**src/rtl/rc4_phase_sequencer.sv**
```systemverilog
// Sequences the RC4 S-memory clients (init, KSA, decrypt) and owns the shared write port.
// Optional per-phase watchdog compiled in with `define RC4_PHASE_TIMEOUT_EN.
module rc4_phase_sequencer #(
   parameter int AW             = 8,
   parameter int DW             = 8,
   parameter int TIMEOUT_CYCLES = 65535
) (
   input  logic          clk,
   input  logic          reset,
   input  logic          start,
   output logic          busy,
   output logic          done,
   output logic [1:0]    phase,
   output logic          error,
   output logic          c0_start,
   output logic          c1_start,
   output logic          c2_start,
   input  logic          c0_finish,
   input  logic          c1_finish,
   input  logic          c2_finish,
   input  logic [AW-1:0] c0_address,
   input  logic [DW-1:0] c0_data,
   input  logic          c0_wren,
   input  logic [AW-1:0] c1_address,
   input  logic [DW-1:0] c1_data,
   input  logic          c1_wren,
   input  logic [AW-1:0] c2_address,
   input  logic [DW-1:0] c2_data,
   input  logic          c2_wren,
   output logic [AW-1:0] mem_address,
   output logic [DW-1:0] mem_data,
   output logic          mem_wren
);

   typedef enum logic [2:0] {
      S_IDLE,
      S_L_INIT,
      S_W_INIT,
      S_L_KSA,
      S_W_KSA,
      S_L_DEC,
      S_W_DEC,
      S_FIN
   } state_t;

   state_t     r_state;
   logic       r_busy;
   logic       r_done;
   logic [1:0] r_phase;
   logic       r_c0_start;
   logic       r_c1_start;
   logic       r_c2_start;
   logic       w_finish;
   logic       w_in_wait;
   logic       w_timeout;

   // Only the active phase's finish is visible, so stale levels from idle clients are ignored.
   always_comb begin
      w_finish = 1'b0;
      case (r_state)
         S_W_INIT: w_finish = c0_finish;
         S_W_KSA:  w_finish = c1_finish;
         S_W_DEC:  w_finish = c2_finish;
         default:  w_finish = 1'b0;
      endcase
   end

   assign w_in_wait = (r_state == S_W_INIT) || (r_state == S_W_KSA) || (r_state == S_W_DEC);

`ifdef RC4_PHASE_TIMEOUT_EN
   localparam logic [15:0] LP_LIMIT = 16'(TIMEOUT_CYCLES - 1);

   logic [15:0] r_wdog;
   logic        r_error;

   // Finish has priority over an expiring watchdog in the same cycle.
   assign w_timeout = w_in_wait && !w_finish && (r_wdog == LP_LIMIT);

   always_ff @(posedge clk or posedge reset) begin
      if (reset) begin
         r_wdog  <= '0;
         r_error <= 1'b0;
      end else begin
         if (w_in_wait)
            r_wdog <= r_wdog + 16'd1;
         else
            r_wdog <= '0;
         if (w_timeout)
            r_error <= 1'b1;
         else if (r_state == S_IDLE && start)
            r_error <= 1'b0;
      end
   end

   assign error = r_error;
`else
   assign w_timeout = 1'b0;
   assign error     = 1'b0;
`endif

   always_ff @(posedge clk or posedge reset) begin
      if (reset) begin
         r_state    <= S_IDLE;
         r_busy     <= 1'b0;
         r_done     <= 1'b0;
         r_phase    <= 2'd0;
         r_c0_start <= 1'b0;
         r_c1_start <= 1'b0;
         r_c2_start <= 1'b0;
      end else begin
         r_c0_start <= 1'b0;
         r_c1_start <= 1'b0;
         r_c2_start <= 1'b0;
         r_done     <= 1'b0;
         case (r_state)
            S_IDLE: begin
               if (start) begin
                  r_state    <= S_L_INIT;
                  r_busy     <= 1'b1;
                  r_phase    <= 2'd1;
                  r_c0_start <= 1'b1;
               end
            end
            S_L_INIT: r_state <= S_W_INIT;
            S_W_INIT: begin
               if (w_finish) begin
                  r_state    <= S_L_KSA;
                  r_phase    <= 2'd2;
                  r_c1_start <= 1'b1;
               end else if (w_timeout) begin
                  r_state <= S_IDLE;
                  r_busy  <= 1'b0;
                  r_phase <= 2'd0;
               end
            end
            S_L_KSA: r_state <= S_W_KSA;
            S_W_KSA: begin
               if (w_finish) begin
                  r_state    <= S_L_DEC;
                  r_phase    <= 2'd3;
                  r_c2_start <= 1'b1;
               end else if (w_timeout) begin
                  r_state <= S_IDLE;
                  r_busy  <= 1'b0;
                  r_phase <= 2'd0;
               end
            end
            S_L_DEC: r_state <= S_W_DEC;
            S_W_DEC: begin
               if (w_finish) begin
                  r_state <= S_FIN;
                  r_phase <= 2'd0;
                  r_done  <= 1'b1;
               end else if (w_timeout) begin
                  r_state <= S_IDLE;
                  r_busy  <= 1'b0;
                  r_phase <= 2'd0;
               end
            end
            S_FIN: begin
               r_state <= S_IDLE;
               r_busy  <= 1'b0;
            end
            default: begin
               r_state <= S_IDLE;
               r_busy  <= 1'b0;
               r_phase <= 2'd0;
            end
         endcase
      end
   end

   // Write-port mux keyed off the registered phase; idle forces everything low.
   always_comb begin
      mem_address = '0;
      mem_data    = '0;
      mem_wren    = 1'b0;
      case (r_phase)
         2'd1: begin
            mem_address = c0_address;
            mem_data    = c0_data;
            mem_wren    = c0_wren;
         end
         2'd2: begin
            mem_address = c1_address;
            mem_data    = c1_data;
            mem_wren    = c1_wren;
         end
         2'd3: begin
            mem_address = c2_address;
            mem_data    = c2_data;
            mem_wren    = c2_wren;
         end
         default: begin
            mem_address = '0;
            mem_data    = '0;
            mem_wren    = 1'b0;
         end
      endcase
   end

   assign busy     = r_busy;
   assign done     = r_done;
   assign phase    = r_phase;
   assign c0_start = r_c0_start;
   assign c1_start = r_c1_start;
   assign c2_start = r_c2_start;

endmodule
```
**config.mk**
```make
export PLATFORM = asap7
export DESIGN_NAME = rc4_phase_sequencer
export DESIGN_NICKNAME = d
export VERILOG_FILES = /design/src/rtl/rc4_phase_sequencer.sv
export SDC_FILE = /design/constraint.sdc
export NUM_CORES = 1
export LEC_CHECK = 0
export BUFFER_PORTS_ARGS = -buffer_cell BUFx2_ASAP7_75t_R
export CAP_MARGIN = 20
export CORE_ASPECT_RATIO = 0.75
export CORE_UTILIZATION = 30
export CORNER = TC
export DETAILED_ROUTE_END_ITERATION = 7
export GPL_ROUTABILITY_DRIVEN = 0
export PLACE_DENSITY = 0.71
export RECOVER_POWER = 25
export SYNTH_ARGS = -nofsm -noshare
export SYNTH_HDL_FRONTEND = slang
export SYNTH_SLANG_ARGS = --single-unit
```
**constraint.sdc**
```tcl
# times in ps, capacitances in fF
create_clock -name clk -period 220 [get_ports clk]
set_clock_uncertainty 15 [all_clocks]
set_input_delay 33 -clock clk [delete_from_list [all_inputs] [get_ports clk]]
set_output_delay 33 -clock clk [all_outputs]
set_load 0.5 [all_outputs]
```
**asap7_excerpts/config.mk**
```make
# Excerpt of asap7/config.mk
# The design's config.mk overrides what is set with ?=.
export DONT_USE_CELLS          = *x1p*_ASAP7* *xp*_ASAP7*
export DONT_USE_CELLS          += SDF* ICG*
export IO_PLACER_H             ?= M4
export IO_PLACER_V             ?= M5
export PLACE_DENSITY ?= 0.60
export MIN_ROUTING_LAYER       ?= M2
export MIN_CLK_ROUTING_LAYER   ?= M4
export MAX_ROUTING_LAYER       ?= M7
```
**asap7_excerpts/tech.lef**
```lef
# Excerpt of asap7/lef/asap7_tech_1x_201209.lef
LAYER M2
  TYPE ROUTING ;
  DIRECTION HORIZONTAL ;
  WIDTH 0.018 ;
  PITCH 0.045 0.036 ;
END M2
LAYER M3
  TYPE ROUTING ;
  DIRECTION VERTICAL ;
  PITCH 0.036 ;
  WIDTH 0.018 ;
END M3
LAYER M4
  TYPE ROUTING ;
  DIRECTION HORIZONTAL ;
  PITCH 0.048 ;
  WIDTH 0.024 ;
END M4
LAYER M5
  TYPE ROUTING ;
  DIRECTION VERTICAL ;
  PITCH 0.048 ;
  WIDTH 0.024 ;
END M5
LAYER M6
  TYPE ROUTING ;
  DIRECTION HORIZONTAL ;
  PITCH 0.064 ;
  WIDTH 0.032 ;
END M6
LAYER M7
  TYPE ROUTING ;
  DIRECTION VERTICAL ;
  PITCH 0.064 ;
  WIDTH 0.032 ;
  TYPE ROUTING ;
  DIRECTION VERTICAL ;
END M7
# Excerpt of asap7/lef/asap7sc7p5t_28_R_1x_220121a.lef
SITE asap7sc7p5t
  CLASS CORE ;
  SIZE 0.054 BY 0.270 ;
END asap7sc7p5t
```
**asap7_excerpts/setRC.tcl**
```tcl
# Excerpt of asap7/setRC.tcl
# kohm/um and fF/um, for estimates until the routed wires are extracted.
set_layer_rc -layer M2 -resistance 4.62311E-02 -capacitance 1.84542E-01
set_layer_rc -layer M3 -resistance 3.63251E-02 -capacitance 1.53955E-01
set_layer_rc -layer M4 -resistance 2.03083E-02 -capacitance 1.89434E-01
set_layer_rc -layer M5 -resistance 1.93005E-02 -capacitance 1.71593E-01
set_layer_rc -layer M6 -resistance 1.18619E-02 -capacitance 1.76146E-01
set_layer_rc -layer M7 -resistance 1.25311E-02 -capacitance 1.47030E-01
set_wire_rc -signal -resistance 3.23151E-02 -capacitance 1.73323E-01
set_wire_rc -clock -resistance 5.13971E-02 -capacitance 1.44549E-01
```
**asap7_excerpts/cells.lib**
```liberty
/* Excerpt of the cell library that the flow read, with its values unchanged. It holds, for a
   selection of cell families, the type with the most instances after synthesis of run 1. It also
   covers part of the worst setup path after synthesis of run 1. Delay tables are given for some
   arcs of that path, cut to the rows and columns near its slews and loads. Of an arc's conditions,
   only those that set its delay on the path are kept. The other tables are samples, cut to their
   first index points. Units and nominal conditions, the same in each file, are given once. Other
   cells, attributes and tables are omitted. */
/* asap7/lib/NLDM/asap7sc7p5t_AO_RVT_TT_nldm_211120.lib.gz */
library (asap7sc7p5t_AO_RVT_TT_nldm_211120) {
  delay_model : table_lookup;
  capacitive_load_unit (1,ff);
  leakage_power_unit : "1pW";
  time_unit : "1ps";
  voltage_unit : "1V";
  input_threshold_pct_fall : 50;
  input_threshold_pct_rise : 50;
  nom_temperature : 25;
  nom_voltage : 0.7;
  output_threshold_pct_fall : 50;
  output_threshold_pct_rise : 50;
  slew_lower_threshold_pct_fall : 10;
  slew_lower_threshold_pct_rise : 10;
  slew_upper_threshold_pct_fall : 90;
  slew_upper_threshold_pct_rise : 90;
  operating_conditions (PVT_0P7V_25C) {
    process : 1;
    temperature : 25;
    voltage : 0.7;
  }
  lu_table_template (delay_template_7x7_x1) {
    variable_1 : input_net_transition;
    variable_2 : total_output_net_capacitance;
  }
  cell (AO21x1_ASAP7_75t_R) {
    area : 0.08748;
    leakage_power () {
      value : 121.333;
    }
    pin (Y) {
      direction : output;
      function : "(A1 * A2) + (B)";
      timing () {
        related_pin : "B";
        timing_sense : positive_unate;
        timing_type : combinational;
        when : "(!A1 * A2)";
        cell_fall (delay_template_7x7_x1) {
          index_1 ("5, 10");
          index_2 ("0.72, 1.44");
          values ( \
            "20.81, 23.8612", \
            "22.0584, 25.1099" \
          );
        }
      }
    }
    pin (A1) {
      direction : input;
      capacitance : 0.556025;
    }
    pin (A2) {
      direction : input;
      capacitance : 0.57002;
    }
    pin (B) {
      direction : input;
      capacitance : 0.570737;
    }
  }
}
/* asap7/lib/NLDM/asap7sc7p5t_INVBUF_RVT_TT_nldm_220122.lib.gz */
library (asap7sc7p5t_INVBUF_RVT_TT_nldm_211120) {
  lu_table_template (delay_template_7x7_x1) {
    variable_1 : input_net_transition;
    variable_2 : total_output_net_capacitance;
  }
  cell (BUFx3_ASAP7_75t_R) {
    area : 0.08748;
    pin (Y) {
      direction : output;
      function : "A";
      timing () {
        related_pin : "A";
        timing_sense : positive_unate;
        timing_type : combinational;
        cell_fall (delay_template_7x7_x1) {
          index_1 ("10, 20, 40, 80");
          index_2 ("2.88, 5.76, 11.52");
          values ( \
            "20.5664, 24.3236, 30.9962", \
            "24.2364, 27.9728, 34.4761", \
            "30.5576, 34.4179, 41.1153", \
            "39.3076, 43.3931, 50.3196" \
          );
        }
      }
    }
    pin (A) {
      direction : input;
      capacitance : 0.62959;
    }
  }
}
/* asap7/lib/NLDM/asap7sc7p5t_SEQ_RVT_TT_nldm_220123.lib */
library (asap7sc7p5t_SEQ_RVT_TT_nldm_220123) {
  lu_table_template (delay_template_7x7) {
    variable_1 : input_net_transition;
    variable_2 : total_output_net_capacitance;
  }
  power_lut_template (passive_power_template_7x1) {
    variable_1 : input_transition_time;
  }
  cell (DFFASRHQNx1_ASAP7_75t_R) {
    area : 0.37908;
    leakage_power () {
      value : 288.555;
    }
    pin (QN) {
      direction : output;
      function : "IQN";
      timing () {
        related_pin : "CLK";
        timing_sense : non_unate;
        timing_type : rising_edge;
        cell_fall (delay_template_7x7) {
          index_1 ("5, 10");
          index_2 ("1.44, 2.88");
          values ( \
            "58.133, 67.2161", \
            "59.8579, 68.9454" \
          );
        }
      }
    }
    pin (CLK) {
      direction : input;
      capacitance : 0.462899;
      internal_power () {
        when : "(!D * !RESETN * !SETN * !QN)";
        rise_power (passive_power_template_7x1) {
          index_1 ("5, 10, 20");
          values ( \
            "0.267014, 0.264108, 0.259228" \
          );
        }
      }
    }
    pin (D) {
      direction : input;
      capacitance : 0.561679;
    }
    pin (RESETN) {
      direction : input;
      capacitance : 0.73979;
    }
    pin (SETN) {
      direction : input;
      capacitance : 1.07945;
    }
    ff (IQN,IQNN) {
      clear : "!SETN";
      clocked_on : "CLK";
      next_state : "!D";
      preset : "!RESETN";
    }
  }
}
/* asap7/lib/NLDM/asap7sc7p5t_SIMPLE_RVT_TT_nldm_211120.lib.gz */
library (asap7sc7p5t_SIMPLE_RVT_TT_nldm_211120) {
  lu_table_template (delay_template_7x7_x1) {
    variable_1 : input_net_transition;
    variable_2 : total_output_net_capacitance;
  }
  cell (AND2x2_ASAP7_75t_R) {
    area : 0.08748;
    leakage_power () {
      value : 149.786;
    }
    pin (Y) {
      direction : output;
      function : "(A * B)";
      timing () {
        related_pin : "A";
        timing_sense : positive_unate;
        timing_type : combinational;
        cell_fall (delay_template_7x7_x1) {
          index_1 ("10, 20");
          index_2 ("1.44, 2.88, 5.76");
          values ( \
            "21.725, 24.9537, 30.1952", \
            "25.4196, 28.5315, 33.8085" \
          );
        }
      }
    }
    pin (A) {
      direction : input;
      capacitance : 0.483326;
    }
    pin (B) {
      direction : input;
      capacitance : 0.526322;
    }
  }
}
```
======== Yosys cells after proc, flatten, opt, wreduce, memory -nomap -nowiden ========
Cells that the tools add are included.
Widths: inputs -> output; s select.
storage, ports and cells
  output and inout bits ................... 25
  word-level logic and storage cells ...... 49
  register bits ........................... 10
operators by class
  muxes and demuxes ....................... 22
  reductions and logical operators ........ 6
  eq/ne operators ......................... 14
operators with widths
  operator            number
  $pmux 8 s3          2
  $pmux 3 s8          1
  $eq 3x3->1 const B  4
  $mux 3              4
  $mux 2              4
  $ne 2x2->1 const B  4
  $pmux 2 s4          1
  $mux 1              7
  $eq 3x2->1 const B  2
  $pmux 1 s3          2
  $reduce_and 5->1    1
  $eq 2x2->1 const B  2
  $reduce_and 4->1    1
  $reduce_bool 4->1   1
  $eq 3x1->1 const B  1
  $logic_not 3->1     1
  $eq 2x1->1 const B  1
  $pmux 1 s2          1
  $reduce_and 2->1    1
  $reduce_bool 2->1   1

======== Longest topological paths before layout ========
Gate-level depths: netlist of run 1.
  word-level depth ........................ 4
  depth in mapped cells ................... 5
  gate-level depth less buffers ........... 4

======== Least setup slack after synthesis of run 1 ========
No wires, ideal clock.
  kind .................................... reg-to-output
  start point ............................. register r_phase[1], in the netlist phase[1]
  end point ............................... output port mem_address[0]
  buffers on the path ..................... 2
  path slack .............................. -5.2 ps
  arrival ................................. 177.2 ps
  required time ........................... 172.0 ps
  stages on the path, launching flop included .. 6
  cells stage by stage .................... DFFASRHQNx1 > BUFx3 > BUFx6f > AND2x2 > AO21x1 > AO22x1
between the ends
  cells in the longest elaborated chain, start to end .. 2
  elaborated cells between the ends (all ways) .. 4
  classes of those cells .................. eq/ne: 3; mux: 1
RTL lines
  what                                      line  source
  start: declaration                        49    logic [1:0] r_phase;
  start signal: assignment                  106   r_phase <= 2'd0;
  start signal: assignment                  120   r_phase <= 2'd1;
  start signal: assignment                  128   r_phase <= 2'd2;
  $eq 2x2->1 or $eq 2x1->1 (tied branches)  178   case (r_phase)
  $pmux 8 s3 *                              178
  end: declaration                          30    output logic [AW-1:0] mem_address,
Every way passes the cells marked *; elsewhere a longest branch is shown, timed or not.

======== Final worst setup path of run 1 ========
  start point ............................. register r_phase[1], in the netlist phase[1]
  end point ............................... output port mem_data[4]
between the ends
  cells in the longest elaborated chain, start to end .. 2
  elaborated cells between the ends (all ways) .. 4
  classes of those cells .................. eq/ne: 3; mux: 1
RTL lines
  what                                      line  source
  $eq 2x2->1 or $eq 2x1->1 (tied branches)  178
  $pmux 8 s3 *                              178
  end: declaration                          31    output logic [DW-1:0] mem_data,
Marked as above.

======== The excerpt's cells in the synthesized netlist of run 1 ========
cells by type
  cell type                      number  area of all instances (um^2)
  AND2x2                         22      1.925
  AO21x1                         19      1.662
  DFFASRHQNx1                    10      3.791
  BUFx3                          2       0.175
  types not in the excerpt (20)  54      5.438
  all cells                      107     12.991

======== Slew, load and delay along the worst setup path after synthesis of run 1 ========
No wires, ideal clock.
launch
  kind .................................... reg-to-output
  clock arrival at the launching flip-flop .. 0.0 ps
arc by arc
  cell type    arc      edges       input slew (ps)  output load (fF)  arc delay (ps)
  DFFASRHQNx1  CLK->QN  rise->fall  0.0              1.82              58.8
  BUFx3        A->Y     fall->fall  30.5             5.43              30.9
  BUFx6f       A->Y     fall->fall  17.2             5.86              22.6
  AND2x2       A->Y     fall->fall  11.5             0.57              20.3
  AO21x1       B->Y     fall->fall  7.2              0.39              20.0
  AO22x1       B1->Y    fall->fall  8.0              0.50              24.6
at the end point
  arrival ................................. 177.2 ps
  required time ........................... 172.0 ps
  path slack .............................. -5.2 ps

==> impl_metrics.csv, run 1 <==
group,metric,value,unit
routing,wl_m3,159,um
routing,drt_iter0_markers,32,
clock_tree,clock_tree.buffer_depth,2,
sta,timing.final.max_slew_violations,0,
run_status,run_status,"complete, but fails checks",
clock_tree,cts_tree,"done",
clock_tree,ctsHtreeMaxLevel,1,
sta,timing.hold.ws,9.048,ps
floorplanning,core_area,40.82,um2
sta,share_of_the_cycle_needed_by_the_critical_path_after_routing,129.4,%
grt,grt.total_usage,6.461,%
placement,pre_cts_slack,-16.79,ps
cells_and_area,footprint_of_the_multi_input_gates,7.917,um2
routing,detail-route-antenna-nets,0,
run_status,failed_checks,"setup timing",
power_and_ir_drop,internal-power,0.4186,mW
cells_and_area,mostFrequentLayoutCells,"BUFx2 (67), BUFx3 (28), AND2x2 (20)",
power_and_ir_drop,net-switching-power,0.2132,mW
synthesis,synthesis.area_per_instance,0.1214,um2
placement,number_of_buffers_inserted_by_port_buffering,80,
power_and_ir_drop,p_leak,18.28,nW
setup_path,crit_type,"reg -> out",
clock_tree,clk-insertion-delay-late,40,ps
setup_path,path_max_fanout,5,
sta,tmin_final,284.7,ps
synthesis,mappedNetlistArea,12.99,um2
synthesis,synth.distinct_cells,24,
power_and_ir_drop,power-per-cell-area,27810,nW/um2
setup_path,required,172,ps
clock_tree,numCtsBuffers,3,
cells_and_area,final-seq-area,3.791,um2
clock_tree,cts_num_sinks,10,
routing,post_drt_wl_per_cell,1.595,um
floorplanning,io_pins,82,
cells_and_area,antenna_cells_inserted,0,
sta,final-hold-violation-count,0,
placement,post-dp-hpwl,312.2,um
floorplanning,dieArea,73.90,um2
run,drv.max_cap_violation_count,0,
grt,grt_overflow,0,
routing,firstDrtPassIters,2,
power_and_ir_drop,finalPower,0.6318,mW
power_and_ir_drop,swShare,33.74,%
setup_path,critical_path.startpoint_type,"register",
routing,route.layer.m2.wl,127,um
routing,final_routed_wirelength_across_all_metal_layers,402,um
grt,vias_in_the_first_global_route,1413,
floorplanning,fp-row-count,20,
floorplanning,die_x,9.598,um
routing,via_count,1399,
cells_and_area,drive_above_1_share,65.09,%
setup_path,timing.reg2reg.setup_slack,-0.2,ps
floorplanning,initial_core_util,31.82,%
synthesis,ys_seq_area_share,29.18,%
setup_path,cp-end-kind,"primary output",
routing,drcViolationCount,0,
sta,max_freq,3513,MHz
sta,timing.final.setup_violations,19,
setup_path,worst-endpoint-arrival,237,ps
cells_and_area,final.fill_count,234,
sta,worst_slack,-64.67,ps
cells_and_area,final_net_count,270,
power_and_ir_drop,vdd.ir_drop.worst,7795,uV
synthesis,yosys_synthesis_warning_count,1,
sta,worstMarginPinSlew,83.51,ps
cells_and_area,area_growth_syn_to_layout,74.86,%
grt,grt_start_max_net_pins,18,
clock_tree,root_buffer_cell,"BUFx2",
hold_path,worst_hold_path_type,"in -> async",
power_and_ir_drop,comb_power_share,76.5,%
clock_tree,clk_transition_reported_paths,20,ps
sta,rsz0062_at_grt,"yes",
routing,routed_via_density,5.552,
routing,routed-wl-m4,57,um
synthesis,synthCells,107,
power_and_ir_drop,clkPwrFrac,7.6,%
floorplanning,die_height,7.699,um
placement,placedCellCount,237,
cells_and_area,final_cell_count_no_fill,252,
sta,max-slew-margin-rel,73.90,%
grt,grt_pass1_wl,597,um
power_and_ir_drop,pwr-share-seq,16.0,%
cells_and_area,layout.cells.most_common,"BUFx2",
synthesis,synth-seq-cells,10,
worst paths after layout:
kind | startpoint | end | cells after the start
max in group asynchronous | reset | c0_start | 3
max | phase[1] | mem_data[4] | 6
min in group clk | c2_finish | done | 3
min reg2reg | busy | busy | 2
min | reset | busy | 3
max reg2reg | r_state[2] | phase[0] | 4
critical path, stage by stage, from the launching register on:
cell and delay (ps):
DFFASRHQNx1 71, BUFx3 29, INVx4 12, BUFx6f 20, AO21x1 19, AO22x1 26
BUFx3 19
cells in the mapped netlist:
master,count,area [um2]
AND2x2,22,1.925
AND3x1,3,0.2624
AND4x2,1,0.1166
AO21x1,19,1.662
AO22x1,17,2.231
AOI211x1,1,0.1750
BUFx2,5,0.3645
BUFx3,2,0.1750
BUFx6f,2,0.2916
DFFASRHQNx1,10,3.791
INVx1,8,0.3499
INVx2,1,0.05832
INVx4,1,0.08748
NAND2x1,1,0.08748
NOR2x1,2,0.1750
OA211x2,2,0.2333
OA21x2,1,0.1021
OAI21x1,1,0.1166
OR2x4,1,0.1166
OR3x1,3,0.2624
TIEHIx1,1,0.04374
TIELOx1,1,0.04374
XNOR2x2,1,0.1604
XOR2x2,1,0.1604
routing by layer:
layer	vias up	share of wire (%)	global-route usage [%]
M1	567	-	-
M2	648	32	12.26
M3	124	40	10.94
M4	60	14	4.452
M5	0	15	4.804
M6	0	0	0
M7	-	0	0
flip-flops by register name, indices dropped and copies added (netlist names):
register / flops
r_state: 3
c1_start: 1
c2_start: 1
busy: 1
done: 1
phase: 2
c0_start: 1
power by group through the flow:
stage / clock (mW) / combinational [mW] / sequential [mW]
global route: 0.0501 / 0.505 / 0.102
global placement: 0 / 0.389 / 0.101
finish: 0.0478 / 0.483 / 0.101
floorplan: 0 / 0.271 / 0.0920
detailed placement: 0 / 0.391 / 0.101
CTS: 0.0484 / 0.464 / 0.100
repair_timing:
action | CTS | global route
resized for setup | 31 | 8
hold buffers | 3 | 0
setup buffers | 3 | 0
gates cloned | 4 | 1
pin swaps | 31 | 6
setup endpoints to repair | 20 | 20
endpoints found under the hold margin | 12 | 0
layout make-up:
cell class	count	area share [%]
clock buffer	4	1.733
inverter	10	2.375
multi-input combinational	76	34.85
sequential	10	16.69
tap	40	5.135
tie	11	2.118
timing repair buffer	101	37.10
per-stage QoR:
step | TNS [ps] | util [%] | cell area [um2]
2_1_floorplan | -41.43 | - | 13.38
3_3_place_gp | -243.9 | 50.32 | 20.54
3_5_place_dp | -265.4 | 50.32 | 20.54
4_1_cts | -1046 | 54.75 | 22.35
5_1_grt | -1203 | 55.64 | 22.72
6_report | -1077 | 55.64 | 22.72
cell families (layout without fill, tap and decap cells):
kind of cell	count (synthesis)	in the layout	share of synthesized area (%)
other	2	11	0.6734
XOR/XNOR	2	2	2.469
AND/OR/NAND/NOR	33	33	22.67
buffers and inverters	19	115	10.21
AO/OA/AOI/OAI	41	41	34.79
flip-flops	10	10	29.18
Note: power is estimated with default switching activity, not from simulation.
==> run 2: changes to the inputs <==
- ABC_AREA: default -> 1
==> run 2 against run 1 <==
The flow still finishes with violations (setup timing); sequential power shrank 9%; core utilization rose by 0.077 points; synthesized cell count decreased by 7.5%; first-iteration DRC count fell by 72%; combinational power decreased by 2%; flip-flop and latch count did not move; routed wire length down 3.0%; critical path type unchanged; largest cell class unchanged.
==> impl_metrics.csv, run 2 <==
group,metric,value,unit
run_status,run_status,"complete, but fails checks",
synthesis,yosys_synthesis_warning_count,1,
power_and_ir_drop,vdd.ir_drop.worst,6861,uV
setup_path,crit_type,"reg -> out",
routing,firstDrtPassIters,3,
grt,grt_start_max_net_pins,11,
cells_and_area,final_cell_count_no_fill,246,
synthesis,post_synth_xor_area_fraction,1.250,%
setup_path,timing.rr.end,"phase[1]",
cells_and_area,registers.top_by_ff_count,"r_state",
hold_path,worst_hold_path_type,"in -> reg",
clock_tree,root_buffer_cell,"BUFx2",
sta,max-slew-margin-rel,74.80,%
synthesis,synth_largest_type_area_fraction,29.55,%
clock_tree,clock_tree.buffer_depth,2,
clock_tree,numCtsBuffers,3,
routing,final_routed_wirelength_across_all_metal_layers,390,um
clock_tree,ctsHtreeMaxLevel,1,
clock_tree,clk_transition_reported_paths,20,ps
synthesis,synth.distinct_cells,23,
routing,routed-wl-m4,77,um
cells_and_area,final.fill_count,224,
sta,max_freq,3620,MHz
sta,final-hold-violation-count,0,
sta,tns,-944.8,ps
setup_path,required,172,ps
grt,vias_in_the_first_global_route,1291,
synthesis,synthCells,99,
setup_path,worst_r2r_startpoint,"r_state[1]",
run_status,failed_checks,"setup timing",
floorplanning,core_area,40.53,um2
floorplanning,io_pins,82,
clock_tree,cts_tree,"done",
floorplanning,fp-row-count,20,
grt,grt.total_usage,6.269,%
synthesis,post_synth_fa_ha_maj_area_fraction,0,%
floorplanning,die_x,9.551,um
synthesis,synth.largest_area_cell,"DFFASRHQNx1",
power_and_ir_drop,p_leak,18.04,nW
cells_and_area,area_growth_syn_to_layout,76.03,%
floorplanning,die_height,7.663,um
clock_tree,cts_num_sinks,10,
synthesis,ys_seq_area_share,29.55,%
cells_and_area,largest_reg_flops,3,
synthesis,synthMostInstantiatedCell,"AO21x1",
setup_path,critPathCapture,"mem_address[3]",
floorplanning,initial_core_util,31.65,%
synthesis,synth.top_cells.by_count,"AO21x1 (18), AO22x1 (17), INVx1 (15)",
sta,share_of_the_cycle_needed_by_the_critical_path_after_routing,125.6,%
routing,drt_iter0_markers,9,
routing,post_drt_wl_per_cell,1.585,um
setup_path,path_max_fanout,7,
setup_path,reg2reg_depth,8,
routing,detail-route-antenna-nets,0,
synthesis,synthSimpleGateAreaFrac,21.82,%
grt,grt_overflow,0,
synthesis,synth_comb_area_leader,"compound AO/OA/AOI/OAI gates",
power_and_ir_drop,power-per-cell-area,27100,nW/um2
synthesis,complex_gate_fraction_of_the_synthesized_area,33.30,%
routing,drcViolationCount,0,
setup_path,critical_path.startpoint_type,"register",
routing,route.layer.m2.wl,140,um
setup_path,worst-endpoint-arrival,228,ps
setup_path,timing.reg2reg.setup_slack,-4,ps
routing,via_count,1304,
run,drv.max_cap_violation_count,0,
synthesis,synth-seq-cells,10,
routing,routed_via_density,5.301,
placement,pre_cts_slack,-24.07,ps
sta,worstMarginPinSlew,80.65,ps
cells_and_area,antenna_cells_inserted,0,
floorplanning,dieArea,73.19,um2
clock_tree,clk-insertion-delay-late,40,ps
synthesis,synthesis.area_per_instance,0.1296,um2
sta,tmin_final,276.3,ps
synthesis,mappedNetlistArea,12.83,um2
synthesis,dominantRegCellSynth,"DFFASRHQNx1",
cells_and_area,layout.cells.most_common,"BUFx2",
cells_and_area,mostFrequentLayoutCells,"BUFx2 (67), BUFx3 (28), AO21x1 (18)",
synthesis,synth.area.top_cells,"DFFASRHQNx1 (30%), AO22x1 (17%), AO21x1 (12%), NOR2x2 (6.8%), INVx1 (5.1%)",
cells_and_area,final_net_count,264,
sta,rsz0062_at_grt,"yes",
sta,timing.final.setup_violations,20,
sta,worst_slack,-56.27,ps
sta,timing.final.max_slew_violations,0,
setup_path,crit_start,"phase[0]",
cells_and_area,drive_above_1_share,61.17,%
grt,grt_pass1_wl,592,um
routing,wl_m3,152,um
placement,placedCellCount,232,
setup_path,cp-end-kind,"primary output",
synthesis,async_reset_ff_share,100.0,%
placement,number_of_buffers_inserted_by_port_buffering,80,
placement,post-dp-hpwl,319.5,um
## run 2: logic make-up after synthesis
kind of cell	after synthesis
AOI/OAI and AO/OA	39
xor gates and xnor gates	1
buffers and inverters	26
DFF	10
other	2
and+or+nand+nor	21
## run 2: routing by layer
| metal | vias to the layer above | global-route usage, % | share of wire, % |
|---|---|---|---|
| M1 | 534 | - | - |
| M2 | 632 | 14.59 | 36 |
| M3 | 112 | 11.26 | 39 |
| M4 | 26 | 3.253 | 20 |
| M5 | 0 | 1.732 | 5.1 |
| M6 | 0 | 0 | 0 |
| M7 | - | 0 | 0 |
## run 2: critical path: stages (launching register included)
cell and delay [ps]:
DFFASRHQNx1 62, BUFx6f 28, INVx6 11, NOR2x2 16, AO22x1 30, AO21x1 22, BUFx3 17
## run 2: cell type report
type                    count  area [um2]  share of cell area, %
well taps                  40       1.166                  5.165
multi-input cells          63       7.596                  33.63
tie cells                  11      0.4811                  2.130
repair buffers             99       8.136                  36.02
inverters                  19       1.021                  4.519
clock buffers               4      0.3937                  1.743
flip-flops and latches     10       3.791                  16.79
## run 2: per-stage QoR
step                      cell area, um2  total power [mW]  utilization, %  hold slack (ps)
after floorplan                    13.37            0.3653               -            17.59
after global placement             20.67            0.4940           51.01            38.56
after detailed placement           20.67            0.4963           51.01            39.18
final                              22.58            0.6120           55.72            3.842
after CTS                          22.26            0.6000           54.93            4.069
after global routing               22.58            0.6389           55.72            1.921
## run 2: how the worst min path moves through the flow
stage	startpoint	endpoint	slack (ps)	cells after the start
6_report	start	c0_start	4	2
5_1_grt	start	c0_start	2	2
4_1_cts	start	c0_start	4	2
3_5_place_dp	reset	c0_start	39	2
3_3_place_gp	reset	c0_start	39	2
2_1_floorplan	reset	busy	18	1
## run 2: repair_timing
action | 4_1_cts | 5_1_grt
gates resized for setup | 23 | 4
endpoints found under the hold margin | 10 | 0
setup endpoints to repair | 20 | 22
pin swaps | 18 | 6
gates cloned | 2 | 0
setup buffers | 5 | 2
hold buffers | 1 | 0
## run 2: report_power, final
group	switching (mW)	total, mW	internal (mW)
logic	0.207	0.473	0.266
registers	0.0119	0.0917	0.0798
clock network	0.0182	0.0472	0.0290
==> run 3: changes to the inputs <==
- CORE_UTILIZATION: 30 -> 37
- PLACE_DENSITY: 0.71 -> 0.83
==> run 3 against run 2 <==
The run still ends with setup timing unresolved; register-to-register slack is essentially flat; critical path depth is the same; global-route usage is 2.3 points higher; sequential power is 1% lower; flip-flop and latch count unchanged; cell area grew 2.3%; total power rose by 6.7%; first-iteration DRC count is 78% higher; critical endpoint unchanged; largest cell class unchanged.
==> impl_metrics.csv, run 3 (same netlist as run 2, synthesis figures left out) <==
group,metric,value,unit
clock_tree,numCtsBuffers,3,
routing,via_count,1426,
floorplanning,die_x,8.799,um
grt,vias_in_the_first_global_route,1506,
cells_and_area,registers.top_by_ff_count,"r_state",
setup_path,crit_family,"flip-flops",
routing,drcViolationCount,0,
floorplanning,io_pins,82,
power_and_ir_drop,comb_power_share,78.7,%
clock_tree,root_buffer_cell,"BUFx2",
cells_and_area,drive_above_1_share,63.64,%
power_and_ir_drop,finalPower,0.6533,mW
cells_and_area,fin_util,70.40,%
setup_path,worstPathBufferInverterCount,3,
setup_path,required,172,ps
grt,grt_pass1_wl,666,um
routing,drt_iter0_markers,16,
power_and_ir_drop,pwr-share-seq,13.9,%
cells_and_area,final_cell_area,23.09,um2
setup_path,critical_path.startpoint_type,"register",
setup_path,crit_type,"reg -> out",
setup_path,path_max_fanout,8,
routing,detail-route-antenna-nets,0,
power_and_ir_drop,clkPwrFrac,7.4,%
sta,tns,-1026,ps
floorplanning,core_area,32.81,um2
cells_and_area,final_net_count,267,
sta,max-slew-margin-rel,73.67,%
placement,place_area,20.47,um2
clock_tree,cts_tree,"done",
sta,max_freq,3564,MHz
clock_tree,clk-insertion-delay-late,41,ps
sta,worst_slack,-60.60,ps
floorplanning,initial_core_util,39.11,%
run_status,run_status,"complete, but fails checks",
power_and_ir_drop,p_leak,19.04,nW
grt,grt_overflow,0,
sta,rsz0062_at_grt,"yes",
floorplanning,fp-row-count,18,
cells_and_area,area_growth_syn_to_layout,80.01,%
grt,grt.total_usage,8.601,%
setup_path,crit_chain,"BUFx6f -> INVx5 -> NOR2x2 -> AO22x1 -> AO21x1 -> BUFx3",
power_and_ir_drop,vdd.ir_drop.worst,6751,uV
placement,post-dp-hpwl,346.5,um
setup_path,cp_max_delay_cell,"DFFASRHQNx1",
cells_and_area,largest_reg_flops,3,
power_and_ir_drop,swShare,39.59,%
cells_and_area,final_cell_count_no_fill,245,
power_and_ir_drop,internal-power,0.3946,mW
sta,share_of_the_cycle_needed_by_the_critical_path_after_routing,127.5,%
run_status,failed_checks,"setup timing",
setup_path,worst-endpoint-arrival,233,ps
hold_path,worst_hold_path_type,"in -> reg",
routing,post_drt_wl_per_cell,1.800,um
run,drv.max_cap_violation_count,0,
floorplanning,die_height,7.099,um
setup_path,worst_path_largest_cell_delay,62,ps
setup_path,cp-end-kind,"primary output",
cells_and_area,mostFrequentLayoutCells,"BUFx2 (66), BUFx3 (27), AO21x1 (18)",
sta,worstMarginPinSlew,84.27,ps
routing,final_routed_wirelength_across_all_metal_layers,441,um
power_and_ir_drop,power-per-cell-area,28290,nW/um2
sta,final-hold-violation-count,0,
sta,tmin_final,280.6,ps
routing,routed_via_density,5.820,
placement,placedCellCount,227,
clock_tree,clock_tree.buffer_depth,2,
clock_tree,cts_num_sinks,10,
sta,timing.final.max_slew_violations,0,
cells_and_area,antenna_cells_inserted,0,
grt,grt_start_max_net_pins,11,
routing,firstDrtPassIters,2,
cells_and_area,layout.cells.most_common,"BUFx2",
clock_tree,ctsHtreeMaxLevel,1,
power_and_ir_drop,net-switching-power,0.2586,mW
clock_tree,clk_transition_reported_paths,20,ps
placement,number_of_buffers_inserted_by_port_buffering,80,
floorplanning,dieArea,62.46,um2
sta,timing.final.setup_violations,21,
-- run 3: cell types whose count changed in the layout (fill, tap and decap cells not counted), sizes merged --
cell,change
BUF,+2
NOR2,+1
-- run 3: layout make-up --
| cell class | count | area [um2] |
|---|---|---|
| fillers | 173 | 9.710 |
| repair buffers | 101 | 8.529 |
| multi-input cells | 64 | 7.800 |
| flip-flops and latches | 10 | 3.791 |
| inverters | 19 | 1.050 |
| well taps | 36 | 1.050 |
| tie cells | 11 | 0.4811 |
| clock buffers | 4 | 0.3937 |
-- run 3: what timing repair did --
action                     4_1_cts  5_1_grt
hold endpoints to repair        10        0
setup buffers                    6        4
resized for setup               30        6
setup endpoints to repair       21       21
hold buffers                     1        0
pin swaps                       25        4
gates cloned                     3        0
-- run 3: layer usage --
metal | up-vias | GRT usage, % | wire length, um
M7 | - | 0 | 0
M6 | 0 | 0 | 0
M5 | 0 | 8.191 | 71
M4 | 83 | 2.517 | 32
M3 | 113 | 17.23 | 213
M2 | 689 | 14.87 | 124
M1 | 541 | - | -
-- run 3: final timing paths --
check / from / end / slack [ps] / cells after the start
max: phase[0] / mem_address[3] / -61 / 6
min: start / c0_start / 3 / 2
max reg2reg: r_state[1] / phase[1] / -6 / 8
min reg2reg: busy / busy / 54 / 2
max in group asynchronous: reset / phase[0] / 160 / 3
min in group asynchronous: reset / busy / 9 / 3
-- run 3: power groups by stage --
stage	clock network (mW)	registers [mW]	logic [mW]
global route	0.0506	0.0916	0.534
floorplan	0	0.104	0.262
CTS	0.0479	0.0918	0.487
global placement	0	0.0962	0.390
detailed placement	0	0.0965	0.397
finish	0.0481	0.0908	0.514
-- run 3: metrics by stage --
step | setup slack, ps | hold slack [ps]
4_1_cts | -58.44 | 4.027
2_1_floorplan | -14.98 | 17.59
6_report | -60.60 | 3.040
3_3_place_gp | -22.57 | 38.71
5_1_grt | -66.57 | 0.5700
3_5_place_dp | -27.52 | 39.97
